### src/rtl/phase_timer_pkg.sv
// Shared constants and FSM encoding for the phase countdown timer.
package phase_timer_pkg;

  localparam int DEF_TICKS_PER_SEC = 10000;
  localparam int DEF_SEC_W         = 16;
  localparam int DEF_TICK_W        = 14;

  typedef enum logic [1:0] {
    ST_IDLE   = 2'd0,
    ST_RUN    = 2'd1,
    ST_EXPIRE = 2'd2
  } state_t;

endpackage

### src/rtl/phase_countdown_timer_if.sv
// Timer bus between the light-sequencing FSM (master) and the countdown timer (slave).
// The pause wire exists only when PHASE_TIMER_PAUSE_EN is defined.
interface phase_countdown_timer_if
  import phase_timer_pkg::*;
#(
  parameter int SEC_W = DEF_SEC_W
) ();

  logic             start;
  logic [SEC_W-1:0] secs_in;
`ifdef PHASE_TIMER_PAUSE_EN
  logic             pause;
`endif
  logic             finished;
  logic             expired;
  logic [SEC_W-1:0] secs_left;

  modport master (
`ifdef PHASE_TIMER_PAUSE_EN
    output pause,
`endif
    output start, secs_in,
    input  finished, expired, secs_left
  );

  modport slave (
`ifdef PHASE_TIMER_PAUSE_EN
    input  pause,
`endif
    input  start, secs_in,
    output finished, expired, secs_left
  );

endinterface

### src/rtl/tick_prescaler.sv
// Divides clk down to a one-cycle sec_tick every TICKS_PER_SEC enabled cycles.
// Clear has priority over enable and returns the count to zero.
module tick_prescaler #(
  parameter int TICKS_PER_SEC = 10000,
  parameter int TICK_W        = 14
) (
  input  logic clk,
  input  logic reset,
  input  logic i_clear,
  input  logic i_en,
  output logic o_sec_tick
);

  logic [TICK_W-1:0] r_tick_cnt;
  logic              w_at_wrap;

  assign w_at_wrap  = (r_tick_cnt == TICK_W'(TICKS_PER_SEC - 1));
  assign o_sec_tick = i_en && w_at_wrap;

  always_ff @(posedge clk) begin
    if (reset || i_clear) begin
      r_tick_cnt <= '0;
    end else if (i_en) begin
      r_tick_cnt <= w_at_wrap ? '0 : r_tick_cnt + TICK_W'(1);
    end
  end

endmodule

### src/rtl/phase_countdown_timer.sv
// Seconds countdown for each light phase; finished is low for exactly N*TICKS_PER_SEC cycles.
// Optional freeze input is enabled by defining PHASE_TIMER_PAUSE_EN.
module phase_countdown_timer
  import phase_timer_pkg::*;
#(
  parameter int TICKS_PER_SEC = DEF_TICKS_PER_SEC,
  parameter int SEC_W         = DEF_SEC_W,
  parameter int TICK_W        = DEF_TICK_W
) (
  input  logic                   clk,
  input  logic                   reset,
  phase_countdown_timer_if.slave bus
);

  state_t           r_state;
  state_t           w_state_nxt;
  logic [SEC_W-1:0] r_sec_cnt;
  logic [SEC_W-1:0] w_sec_cnt_nxt;
  logic [SEC_W-1:0] r_secs_left;
  logic             w_pause;
  logic             w_load;
  logic             w_run_en;
  logic             w_clear;
  logic             w_sec_tick;

`ifdef PHASE_TIMER_PAUSE_EN
  assign w_pause = bus.pause;
`else
  assign w_pause = 1'b0;
`endif

  assign w_load   = bus.start && (bus.secs_in != '0);
  // Any start (load or abort) restarts the second boundary from zero.
  assign w_clear  = (r_state != ST_RUN) || bus.start;
  assign w_run_en = (r_state == ST_RUN) && !bus.start && !w_pause;

  tick_prescaler #(
    .TICKS_PER_SEC (TICKS_PER_SEC),
    .TICK_W        (TICK_W)
  ) u_prescaler (
    .clk        (clk),
    .reset      (reset),
    .i_clear    (w_clear),
    .i_en       (w_run_en),
    .o_sec_tick (w_sec_tick)
  );

  always_comb begin
    w_state_nxt   = r_state;
    w_sec_cnt_nxt = r_sec_cnt;
    case (r_state)
      ST_IDLE: begin
        if (w_load) begin
          w_state_nxt   = ST_RUN;
          w_sec_cnt_nxt = bus.secs_in;
        end
      end
      ST_RUN: begin
        if (bus.start) begin
          if (w_load) begin
            w_sec_cnt_nxt = bus.secs_in;
          end else begin
            w_state_nxt   = ST_IDLE;
            w_sec_cnt_nxt = '0;
          end
        end else if (w_sec_tick) begin
          // Last second completes straight into EXPIRE, so sec_cnt never wraps.
          if (r_sec_cnt == SEC_W'(1)) begin
            w_state_nxt   = ST_EXPIRE;
            w_sec_cnt_nxt = '0;
          end else begin
            w_sec_cnt_nxt = r_sec_cnt - SEC_W'(1);
          end
        end
      end
      ST_EXPIRE: begin
        if (w_load) begin
          w_state_nxt   = ST_RUN;
          w_sec_cnt_nxt = bus.secs_in;
        end else begin
          w_state_nxt   = ST_IDLE;
        end
      end
      default: begin
        w_state_nxt   = ST_IDLE;
        w_sec_cnt_nxt = '0;
      end
    endcase
  end

  always_ff @(posedge clk) begin
    if (reset) begin
      r_state     <= ST_IDLE;
      r_sec_cnt   <= '0;
      r_secs_left <= '0;
    end else begin
      r_state     <= w_state_nxt;
      r_sec_cnt   <= w_sec_cnt_nxt;
      r_secs_left <= (w_state_nxt == ST_RUN) ? w_sec_cnt_nxt : '0;
    end
  end

  assign bus.finished  = (r_state != ST_RUN);
  assign bus.expired   = (r_state == ST_EXPIRE);
  assign bus.secs_left = r_secs_left;

endmodule

### src/flat_wrapper.sv
// flat-port wrapper written by rule: the top's interface ports become plain ports
module phase_countdown_timer_flat import phase_timer_pkg::*;
#(
  parameter int TICKS_PER_SEC = DEF_TICKS_PER_SEC,
  parameter int SEC_W         = DEF_SEC_W,
  parameter int TICK_W        = DEF_TICK_W
)
  (clk, reset, bus_start, bus_secs_in, bus_finished, bus_expired, bus_secs_left);
  phase_countdown_timer_if #(.SEC_W(SEC_W)) bus_i ();
  input  logic clk;
  input  logic reset;
  input wire logic [$bits(bus_i.start)-1:0] bus_start;
  input wire logic [$bits(bus_i.secs_in)-1:0] bus_secs_in;
  output wire logic [$bits(bus_i.finished)-1:0] bus_finished;
  output wire logic [$bits(bus_i.expired)-1:0] bus_expired;
  output wire logic [$bits(bus_i.secs_left)-1:0] bus_secs_left;
  assign bus_i.start = bus_start;
  assign bus_i.secs_in = bus_secs_in;
  assign bus_finished = bus_i.finished;
  assign bus_expired = bus_i.expired;
  assign bus_secs_left = bus_i.secs_left;
  phase_countdown_timer #(.TICKS_PER_SEC(TICKS_PER_SEC), .SEC_W(SEC_W), .TICK_W(TICK_W)) u_core (.clk(clk), .reset(reset), .bus(bus_i));
endmodule
### config.mk
export PLATFORM = asap7
export DESIGN_NAME = phase_countdown_timer_flat
export DESIGN_NICKNAME = d
export VERILOG_FILES = /design/src/rtl/phase_timer_pkg.sv /design/src/rtl/phase_countdown_timer_if.sv /design/src/rtl/tick_prescaler.sv /design/src/rtl/phase_countdown_timer.sv /design/src/flat_wrapper.sv
export SDC_FILE = /design/constraint.sdc
export NUM_CORES = 1
export LEC_CHECK = 0
export ABC_AREA = 1
export BUFFER_PORTS_ARGS = -buffer_cell BUFx2_ASAP7_75t_R
export CORE_MARGIN = 1.5
export CORE_UTILIZATION = 25
export CORNER = TC
export CTS_BUF_LIST = BUFx16f_ASAP7_75t_R
export DETAILED_ROUTE_END_ITERATION = 16
export HOLD_SLACK_MARGIN = 2.0
export PLACE_DENSITY = 0.45
export SYNTH_ARGS = -nofsm -noshare
export SYNTH_HDL_FRONTEND = slang
export SYNTH_HIERARCHICAL = 1
export SYNTH_MINIMUM_KEEP_SIZE = 0
export SYNTH_SLANG_ARGS = --single-unit
### constraint.sdc
# times in ps, capacitances in fF
create_clock -name clk -period 490 [get_ports clk]
set_input_delay 73.5 -clock clk [delete_from_list [all_inputs] [get_ports clk]]
set_output_delay 73.5 -clock clk [all_outputs]
set_load 2 [all_outputs]
# Word-level counts from Yosys, hierarchy flattened

Index checks and enable logic that the tools add are counted.
W data, S select, Z words.

Flip-flop bits (word level): 48
Input bits: 19
Output and inout port bits: 18
Logic and storage cells: 37

Add/subtract/negate cells: 2
Eq/ne operators: 6
Mux-type cells: 14
Bitwise logic cells: 1
Reductions and logical operators: 10

Operator list:

| operator                | number |
|---|---|
| $mux W16                | 5 |
| $pmux W16 S2            | 1 |
| $eq A16 B1 Y1 const B   | 1 |
| $reduce_bool A16 Y1     | 1 |
| $sub A16 B1 Y16 const B | 1 |
| $add A14 B1 Y14 const B | 1 |
| $eq A14 B14 Y1 const B  | 1 |
| $mux W14                | 1 |
| $mux W2                 | 5 |
| $pmux W2 S3             | 1 |
| $eq A2 B1 Y1 const B    | 2 |
| $reduce_or A2 Y1        | 2 |
| $logic_and A1 B1 Y1     | 3 |
| $eq A2 B2 Y1 const B    | 1 |
| $logic_not A2 Y1        | 1 |
| $logic_or A1 B1 Y1      | 2 |
| $ne A2 B1 Y1 const B    | 1 |
| $logic_not A1 Y1        | 1 |
| $mux W1                 | 1 |
| $not A1 Y1              | 1 |

# Logic depth before layout (Yosys ltp)

Gate-level depths: netlist of the first run.

Depth after elaboration: 9
Depth in mapped cells: 16
Mapped depth without buffers: 15

# Hierarchy

The synthesis of the first run kept the hierarchy.

Modules (own cells, without submodules):

| module                | times used | cells each | area each (um2) | sequential area each (um2) |
|---|---|---|---|---|
| phase_countdown_timer | 1          | 285        | 33.053          | 9.914 |
| tick_prescaler        | 1          | 100        | 12.903          | 4.082 |

# Worst setup path before layout of the first run

Ideal clock, no wire load.

Path type: input to register
Start: in bus_start
End: reg u_core.r_secs_left[6], in the netlist u_core/bus.secs_left[6]
Library setup time: 7.4 ps
Arrival time: 417.7 ps
Data required time: 482.6 ps
Slack: 65.0 ps
Stages: 15
Buffers on the path: 2
Cells stage by stage: BUFx2 NOR2x1 AND2x2 INVx2 NOR2x1 NAND2x1 NOR2x1 AND2x2 AND3x1 AND4x1 AND2x2 NOR2x1 OAI21x1 BUFx12f AOI21x1

Longest elaborated chain between the ends: 9
Elaborated cells on any way between the ends: 18
Classes of those cells: eq/ne (1); mux (11); bitwise (1); reduce/logical (5)

Ends and longest elaborated chain:

| element                           | line                        | source |
|---|---|---|
| from (decl)                       | flat_wrapper.sv:12          | `input wire logic [$bits(bus_i.start)-1:0] bus_start;` |
| $logic_not A1 Y1 *                | phase_countdown_timer.sv:35 | `assign w_run_en = (r_state == ST_RUN) && !bus.start && !w_pause;` |
| $logic_and A1 B1 Y1 *             | phase_countdown_timer.sv:35 |  |
| named net u_core.w_run_en         | phase_countdown_timer.sv:22 | `logic w_run_en;` |
| $logic_and A1 B1 Y1 *             | tick_prescaler.sv:18        | `assign o_sec_tick = i_en && w_at_wrap;` |
| named net u_core.w_sec_tick       | phase_countdown_timer.sv:24 | `logic w_sec_tick;` |
| $mux W2                           | phase_countdown_timer.sv:66 | `end else if (w_sec_tick) begin` |
| $mux W2                           | phase_countdown_timer.sv:59 | `if (bus.start) begin` |
| $pmux W2 S3                       | phase_countdown_timer.sv:51 | `case (r_state)` |
| $eq A2 B1 Y1                      | phase_countdown_timer.sv:99 | `r_secs_left <= (w_state_nxt == ST_RUN) ? w_sec_cnt_nxt : '0;` |
| $not A1 Y1 (no source line)       | --                          |  |
| $reduce_or A2 Y1 (no source line) | --                          |  |
| to (signal assigned)              | phase_countdown_timer.sv:99 |  |
| to (decl)                         | phase_countdown_timer.sv:19 | `logic [SEC_W-1:0] r_secs_left;` |

Mark *: on every way through the listed nets, which the timed path passes. The rest lies on a longest branch.
A chain may end at the register's enable or synchronous reset.

# Final worst setup path of the first run

Start: reg u_core.r_state[0]
End: reg u_core.r_sec_cnt[11]

Longest elaborated chain between the ends: 6
Elaborated cells on any way between the ends: 9
Classes of those cells: eq/ne (2); mux (3); reduce/logical (4)

Ends and longest elaborated chain:

| element                     | line                        | source |
|---|---|---|
| from (decl)                 | phase_countdown_timer.sv:15 | `state_t r_state;` |
| from (signal assigned)      | phase_countdown_timer.sv:97 | `r_state <= w_state_nxt;` |
| $eq A2 B1 Y1                | phase_countdown_timer.sv:35 |  |
| $logic_and A1 B1 Y1         | phase_countdown_timer.sv:35 |  |
| named net u_core.w_run_en   | phase_countdown_timer.sv:22 |  |
| $logic_and A1 B1 Y1         | tick_prescaler.sv:18        |  |
| named net u_core.w_sec_tick | phase_countdown_timer.sv:24 |  |
| $mux W16                    | phase_countdown_timer.sv:66 |  |
| $mux W16                    | phase_countdown_timer.sv:59 |  |
| $pmux W16 S2                | phase_countdown_timer.sv:51 |  |
| to (signal assigned)        | phase_countdown_timer.sv:98 | `r_sec_cnt <= w_sec_cnt_nxt;` |
| to (decl)                   | phase_countdown_timer.sv:17 | `logic [SEC_W-1:0] r_sec_cnt;` |

The timed path passes the listed nets, and every way through them passes these cells.

==> qor.csv, run 1 <==
metric,value,unit
status,"finished, final reports clean",
slew_headroom,61.7,%
crit_path_frequent_cell,NOR2x1,
final_common_cell,INVx1,
syn-cell-area,46.0,µm²
place_congestion,0.518,
arrival,401,ps
setup_viol,0,
use_m4,1.22,%
rows,49,
fin_skew,3.13,ps
die-area,274,µm²
crit_fanout,5,
setup_tns,0,ps
drt-total-wl,964,µm
dpl.hpwl,770,µm
area_growth,15.2,%
io_buffers,36,
path_buf_inv,1,
path_class,reg2reg,
worst_ep_required_time,516,ps
min_period,375,ps
synth_area_leaders,"DFFHQNx1 (30%), AOI21x1 (12%), OAI21x1 (10%), NOR2x1 (10%), NAND2x1 (7.8%)",
htreeDepth,2,
die_w,16.6,µm
start_kind,flip-flop,
cp_top_family,simple AND/OR/NAND/NOR gates,
p_total,317,µW
viasPerCell,5.90,
overflow,0,
clk_pin_slew,13,ps
grt_pass1_vias,3071,
num_io_pins,37,
num_vias,3082,
ys_seq_area_share,30.5,%
tightestPinTransition,122,ps
numCtsBuffers,5,
drive_gt1_share,24.3,%
max_stage_delay,55,ps
maxCapViolCount,0,
clock_latency,43,ps
tritoncts,built,
place_inst,514,
peakVddDrop,2.46,mV
clock_sinks,48,
root_buffer,BUFx16f,
max_freq,2.67,GHz
final-hold-violation-count,0,
cp_cell_sequence,"NOR2x1, AND2x2, INVx2, NOR2x1, NAND2x1, NOR2x1, AND2x2, NAND2x1, NOR2x1, NAND3x1, XNOR2x2, NOR2x1, OAI21x1, AOI21x1",
nets,442,
core_area,179,µm²
rsz0062_at_grt,no,
syn_nets,404,
drc,0,
power.density,5990,mW/mm²
grt_use_m3,8.52,%
ant_nets,0,
min_period_over_period,76.5,%
busiest_layer,M2,
dr.first_iter.drc_count,73,
fillers,879,
track_usage,4.41,%
hp-class,reg2reg,
cts_setup_buffers,0,
cts_buffer_depth,2,
cts.repair.resized,0,
avgSynthCellArea,0.119,µm²
synth_top_area_share,30.5,%
final_cells,522,
drv_slew,0,
crit_slowest_cell,DFFHQNx1,
ys_warn_count,34,
synth_cell_types,30,
die_h,16.6,µm
leakagePower,42.9,nW
antenna_cells,0,
m2_usage,9.87,%
endpoint_kind,flip-flop,
syn_inst,385,
drt-wirelength-per-cell,1.85,µm
start_util,25.7,%
ys_ff_latch,48,
layout_common_cells,"INVx1 (55), NOR2x1 (53), AOI21x1 (48), DFFHQNx1 (48), NAND2x1 (41)",
grt_pass1_wl,1.56,mm
grt_max_degree,19,
synth_top_cell_by_area,DFFHQNx1,
ctsHoldBuffers,0,
first_pass_iters,2,
## synthesized netlist by cell type
library cell	instances
XOR2x2	2
AO32x1	1
DFFHQNx1	48
NAND2x1	41
AND4x1	4
OA21x2	6
BUFx2	8
NOR2x1	53
NAND3x1	5
OR2x6	1
OR2x2	2
OR4x1	1
XNOR2x2	1
NAND2x2	4
NAND3x2	1
OR3x1	4
AO21x1	7
NOR2x2	8
INVx2	3
AND3x1	9
BUFx3	1
BUFx6f	2
INVx1	55
AND2x2	21
NOR3x1	5
BUFx12f	1
OAI21x1	40
INVx3	1
AOI21x1	48
AND2x4	2
## sequential cells by signal, indices dropped and copies added, names as in the netlist
name / flops
u_core/r_state: 2
u_core/u_prescaler/r_tick_cnt: 14
u_core/bus.secs_left: 16
u_core/r_sec_cnt: 16
## metal layers
metal / wire [µm] / vias up
M1: - / 1296
M2: 421 / 1677
M3: 455 / 78
M4: 38 / 31
M5: 48 / 0
M6: 0 / 0
M7: 0 / -
## cells by family (layout without fill, tap and decap cells)
| family | Yosys count | in the layout | synth area share (%) |
|---|---|---|---|
| simple gates | 161 | 161 | 34.8 |
| compound gates | 102 | 102 | 25.3 |
| buf+inv | 71 | 110 | 8.44 |
| flops | 48 | 48 | 30.5 |
| xor+xnor | 3 | 3 | 1.05 |
## path summary, 6_finish.rpt
| kind | from | to | slack (ps) | depth (start not counted) |
|---|---|---|---|---|
| max | u_core/r_state[0] | u_core/r_sec_cnt[11] | 115 | 14 |
| min | u_core/u_prescaler/r_tick_cnt[12] | u_core/u_prescaler/r_tick_cnt[12] | 57 | 1 |
| max reg2reg | u_core/r_state[0] | u_core/r_sec_cnt[11] | 115 | 14 |
| min reg2reg | u_core/u_prescaler/r_tick_cnt[12] | u_core/u_prescaler/r_tick_cnt[12] | 57 | 1 |
## stage by stage
step	area, µm²	setup WS, ps	hold slack (ps)	util, %
after global routing	52.9	97.1	59.4	29.6
after global placement	50.9	81.9	55.8	28.5
final	52.9	115	57.0	29.6
after detailed placement	50.9	76.6	57.3	28.5
after floorplan	46.0	65.0	54.7	-
after CTS	52.9	113	57.4	29.6
## cell type report
| type | count | area, µm² | area share (%) |
|---|---|---|---|
| clock buffers | 6 | 1.92 | 3.64 |
| inverters | 59 | 2.65 | 5.01 |
| repair buffers | 43 | 3.30 | 6.22 |
| flip-flops and latches | 48 | 14.0 | 26.4 |
| multi-input cells | 266 | 28.1 | 53.0 |
| clock inverters | 2 | 0.131 | 0.248 |
| well taps | 98 | 2.86 | 5.40 |
## power by group
| group | total, mW | switching (mW) | internal (mW) |
|---|---|---|---|
| combinational | 0.0534 | 0.0336 | 0.0199 |
| sequential | 0.129 | 0.00560 | 0.124 |
| clock | 0.134 | 0.0485 | 0.0857 |
| total | 0.317 | 0.0877 | 0.229 |
No activity file was read; power rests on OpenSTA's default activity.
==> inputs of run 2 (changes only) <==
Clock period 490 ps to 380 ps, I/O delays scaled along.
==> qor.csv, run 2 (same netlist as run 1, synthesis figures left out) <==
metric,value,unit
grt_use_m3,8.44,%
max_freq,2.85,GHz
clock_latency,42,ps
pre_cts_slack,10.3,ps
dpl.hpwl,754,µm
arrival,377,ps
slew_headroom,74.6,%
final-hold-violation-count,0,
numCtsBuffers,5,
start_util,25.7,%
cp_top_family,simple AND/OR/NAND/NOR gates,
pwr-share-seq,42.7,%
pwr-share-clk,39.4,%
cp_cell_sequence,"NOR2x2, AND2x4, INVx3, NOR2x1, NAND2x1, NOR2x1, AND2x4, NAND2x1, NOR2x1, NAND3x1, XNOR2x2, NOR2x1, OAI21x1, AOI21x1",
hold_depth,3,
grt_pass1_vias,3088,
nets,449,
first_pass_iters,4,
path_buf_inv,1,
track_usage,4.21,%
crit_path_frequent_cell,NOR2x1,
leakagePower,43.9,nW
regArea,14.0,µm²
drc,0,
clock_sinks,48,
hold-path-endpoint,u_core/bus.secs_left[6],
reg2reg_slack,30,ps
hp-class,in2reg,
core_area,179,µm²
tritoncts,built,
rsz0062_at_grt,no,
fin_skew,3.16,ps
worst_ep_required_time,407,ps
place_congestion,0.536,
crit_cells,14,
start_kind,flip-flop,
viasPerCell,5.76,
die-area,274,µm²
max_stage_delay,61,ps
min_period_over_period,92.2,%
drv_slew,0,
overflow,0,
io_buffers,36,
tightestPinTransition,81.2,ps
root_buffer,BUFx16f,
cts.repair.resized,0,
final_common_cell,INVx1,
htreeDepth,2,
pwr-share-comb,17.9,%
min-delay-start,bus_secs_in[6],
worst_slack,29.6,ps
die_w,16.6,µm
rows,49,
drt-total-wl,933,µm
setup_tns,0,ps
cts_setup_buffers,0,
endpoint_kind,flip-flop,
peakVddDrop,2.95,mV
min_period,350,ps
crit_slowest_cell,DFFHQNx1,
r2r_cells,14,
fillers,863,
crit_fanout,5,
m2_usage,9.42,%
whs,49.9,ps
crit_path_start,u_core/r_state[0],
setup_viol,0,
internal-power,279,µW
power.density,7300,mW/mm²
layout_common_cells,"INVx1 (55), NOR2x1 (52), AOI21x1 (48), DFFHQNx1 (48), NAND2x1 (41)",
ctsHoldBuffers,0,
grt_max_degree,22,
drive_gt1_share,25.8,%
multiInputGateArea,28.3,µm²
ant_nets,0,
antenna_cells,0,
switching_share,28.5,%
cts_buffer_depth,2,
grt_pass1_wl,1.51,mm
busiest_layer,M2,
maxCapViolCount,0,
die_h,16.6,µm
path_class,reg2reg,
dr.first_iter.drc_count,32,
p_sw,111,µW
reg2reg_from,u_core/r_state[0],
clk_pin_slew,12,ps
status,"finished, final reports clean",
area_growth,16.2,%
drt-wirelength-per-cell,1.76,µm
num_io_pins,37,
num_vias,3045,
use_m4,1.33,%
r2r_end,u_core/r_sec_cnt[11],
==> run 2: tightest hold or removal path: stages <==
cell	delay, ps
BUFx2	19
OAI21x1	18
AOI21x1	9
==> run 2: how the worst max path moves through the flow <==
stage                     slack [ps]                       end
after floorplan                  0.4  u_core/bus.secs_left[11]
after global placement            13   u_core/bus.secs_left[6]
after detailed placement          10   u_core/bus.secs_left[6]
after CTS                         28  u_core/bus.secs_left[11]
after global routing              12      u_core/r_sec_cnt[11]
final                             30      u_core/r_sec_cnt[11]
==> run 2: cell type report <==
class	count	share of cell area, %
clock buffers	5	3.00
repair buffers	50	7.21
multi-input cells	266	52.9
well taps	98	5.35
inverters	59	4.99
flip-flops and latches	48	26.2
clock inverters	3	0.355
==> run 2: power by group through the flow <==
stage          logic (mW)  clock network [mW]  registers [mW]
2_1_floorplan      0.0587                   0           0.168
3_3_place_gp       0.0703                   0           0.171
3_5_place_dp       0.0705                   0           0.171
4_1_cts            0.0708               0.156           0.167
5_1_grt            0.0741               0.160           0.167
6_report           0.0698               0.154           0.167
==> run 2: layer usage <==
metal | wire [µm] | part of all wire, %
M2 | 412 | 44
M3 | 449 | 48
M4 | 40 | 4.3
M5 | 31 | 3.3
M6 | 0 | 0
M7 | 0 | 0
==> run 2: through the flow <==
stage | cell area (µm²) | utilization (%) | std cells | power, mW
2_1_floorplan | 46.2 | - | 385 | 0.227
3_3_place_gp | 51.6 | 28.9 | 521 | 0.241
3_5_place_dp | 51.6 | 28.9 | 521 | 0.241
4_1_cts | 53.4 | 29.9 | 529 | 0.393
5_1_grt | 53.4 | 29.9 | 529 | 0.401
6_report | 53.4 | 29.9 | 529 | 0.390
==> inputs of run 3 (changes only) <==
Settings changed: ABC_AREA 1 to not set, CORE_ASPECT_RATIO set to 0.7.
==> qor.csv, run 3 <==
metric,value,unit
status,"finished, violations left",
violations,negative setup slack,
synth_area_leaders,"DFFHQNx1 (37%), OA21x2 (5.4%), NOR2x1 (5.3%), XNOR2x2 (5.1%), AND2x2 (4.4%)",
fin_area,47.2,µm²
power.density,8820,mW/mm²
maxCapViolCount,0,
setup_viol,28,
root_buffer,BUFx16f,
ys_seq_area_share,37.1,%
setup_tns,-283,ps
fin_skew,3.13,ps
core_area,146,µm²
num_vias,2802,
peakVddDrop,3.09,mV
start_kind,flip-flop,
viasPerCell,6.56,
area_growth,24.9,%
start_util,25.8,%
worst_ep_required_time,417,ps
synth_top_cell_by_area,DFFHQNx1,
die_h,13.3,µm
layout_common_cells,"DFFHQNx1 (48), BUFx2 (36), INVx1 (28)",
path_class,reg2reg,
synth_flop_cell,DFFHQNx1,
multiInputGateArea,21.8,µm²
wl_m4,57,µm
numCtsBuffers,5,
grt_max_degree,24,
track_usage,4.52,%
rows,37,
crit_slowest_cell,DFFHQNx1,
leakagePower,44.6,nW
p_total,416,µW
syn_inst,293,
min_period,402,ps
wl_m3,358,µm
synth_compound_area_share,20.2,%
final_cells,427,
drive_gt1_share,43.6,%
drv_slew,0,
pre_cts_slack,-45.5,ps
ys_ff_latch,48,
nets,371,
io_buffers,36,
grt_pass1_vias,2542,
final-hold-violation-count,0,
synthXorXnorAreaFrac,7.22,%
tightestPinTransition,87.1,ps
dpl.hpwl,657,µm
synth_cell_types,32,
whs,60.3,ps
synth_top_area_share,37.1,%
final_common_cell,DFFHQNx1,
ys_warn_count,34,
avgSynthCellArea,0.129,µm²
drt-wirelength-per-cell,2.09,µm
min_period_over_period,106,%
worst_slack,-21.7,ps
synth_most_common_cell,DFFHQNx1,
cp_top_family,simple AND/OR/NAND/NOR gates,
ant_nets,0,
die_w,17.7,µm
synthAdderAreaFrac,0,%
pwr-share-comb,14.5,%
final_util,32.3,%
clk_pin_slew,12,ps
switching_share,24.0,%
num_io_pins,37,
wl_m2,452,µm
grt_pass1_wl,1.36,mm
pwr-share-clk,45.5,%
async_flop_share,0,%
dr.first_iter.drc_count,73,
htreeDepth,2,
post_dp_cell_area,43.7,µm²
place_congestion,0.539,
overflow,0,
cts_buffer_depth,2,
first_pass_iters,4,
top_layer,M5,
rsz0062_at_grt,yes,
syn_nets,312,
crit_fanout,8,
max_freq,2.49,GHz
drt-total-wl,893,µm
clock_latency,42,ps
die-area,235,µm²
internal-power,317,µW
path_buf_inv,1,
regArea,14.0,µm²
clock_sinks,48,
tritoncts,built,
hp-class,in2reg,
place_inst,412,
pwr-share-seq,39.9,%
synthSimpleGateAreaFrac,28.7,%
arrival,439,ps
drc,0,
endpoint_kind,flip-flop,
cp_cell_sequence,"NOR2x1, AND2x4, INVx5, OR4x1, OR4x1, NOR2x1, AND5x2, AND3x1, XNOR2x2, AO32x1, AO21x1, AND2x2",
max_stage_delay,55,ps
p_sw,99.7,µW
synth_comb_area_leader,simple AND/OR/NAND/NOR gates,
synth_common_cells,"DFFHQNx1 (48), INVx1 (29), NOR2x1 (23), OA21x2 (20)",
antenna_cells,0,
syn-cell-area,37.8,µm²
fillers,711,
slew_headroom,72.8,%
-- run 3: cell types whose count changed after synthesis, moves of 5 or more --
cell | previous run | this run
OA211x2 | 0 | 6
NAND2x1 | 41 | 19
INVx1 | 55 | 29
AND3x1 | 9 | 15
NOR3x1 | 5 | 0
NOR2x1 | 53 | 23
XNOR2x2 | 1 | 12
OR4x1 | 1 | 12
AOI21x1 | 48 | 4
OAI21x1 | 40 | 13
NOR2x2 | 8 | 0
OA21x2 | 6 | 20
-- run 3: final timing paths --
kind | from | to | slack, ps | cells past startpoint
worst max-delay path | u_core/r_state[0] | u_core/r_sec_cnt[10] | -22 | 12
worst min-delay path | bus_secs_in[9] | u_core/r_sec_cnt[9] | 60 | 4
worst min register to register | u_core/u_prescaler/r_tick_cnt[3] | u_core/u_prescaler/r_tick_cnt[3] | 72 | 2
worst max register to register | u_core/r_state[0] | u_core/r_sec_cnt[10] | -22 | 12
-- run 3: repair_timing --
action | CTS | global route
hold buffers | 0 | 0
endpoints found under the hold margin | 0 | 0
endpoints found under the setup margin | 29 | 31
pin swaps | 14 | 5
gates resized for setup | 11 | 5
setup buffers | 3 | 4
cloned | 1 | 0
-- run 3: tightest hold or removal path, stage by stage --
cell and delay [ps]:
BUFx2 19, AOI22x1 11, OA21x2 20, NOR2x1 9
-- run 3: final cells by class --
class                      count  area share [%]
clock buffer                   7            4.76
clock inverter                 1           0.124
inverter                      30            3.00
multi-input combinational    201            46.3
sequential                    48            29.7
tap                           74            4.57
timing repair buffer          66            11.6
-- run 3: cells by family (layout without fill, tap and decap cells) --
logic type,Yosys count,count (layout)
flops,48,48
xor+xnor,17,17
buf+inv,44,104
compound gates,67,67
simple gates,117,117
-- run 3: metal layers --
metal	track usage [%]	vias to the layer above
M1	-	1136
M2	11.9	1531
M3	7.35	114
M4	1.79	21
M5	1.17	0
M6	0	0
M7	0	-
-- run 3: power groups by stage --
stage | Sequential [mW] | Clock [mW] | Combinational, mW
floorplan | 0.169 | 0 | 0.0456
global placement | 0.170 | 0 | 0.0579
detailed placement | 0.170 | 0 | 0.0579
CTS | 0.166 | 0.192 | 0.0604
global route | 0.166 | 0.197 | 0.0636
finish | 0.166 | 0.189 | 0.0605
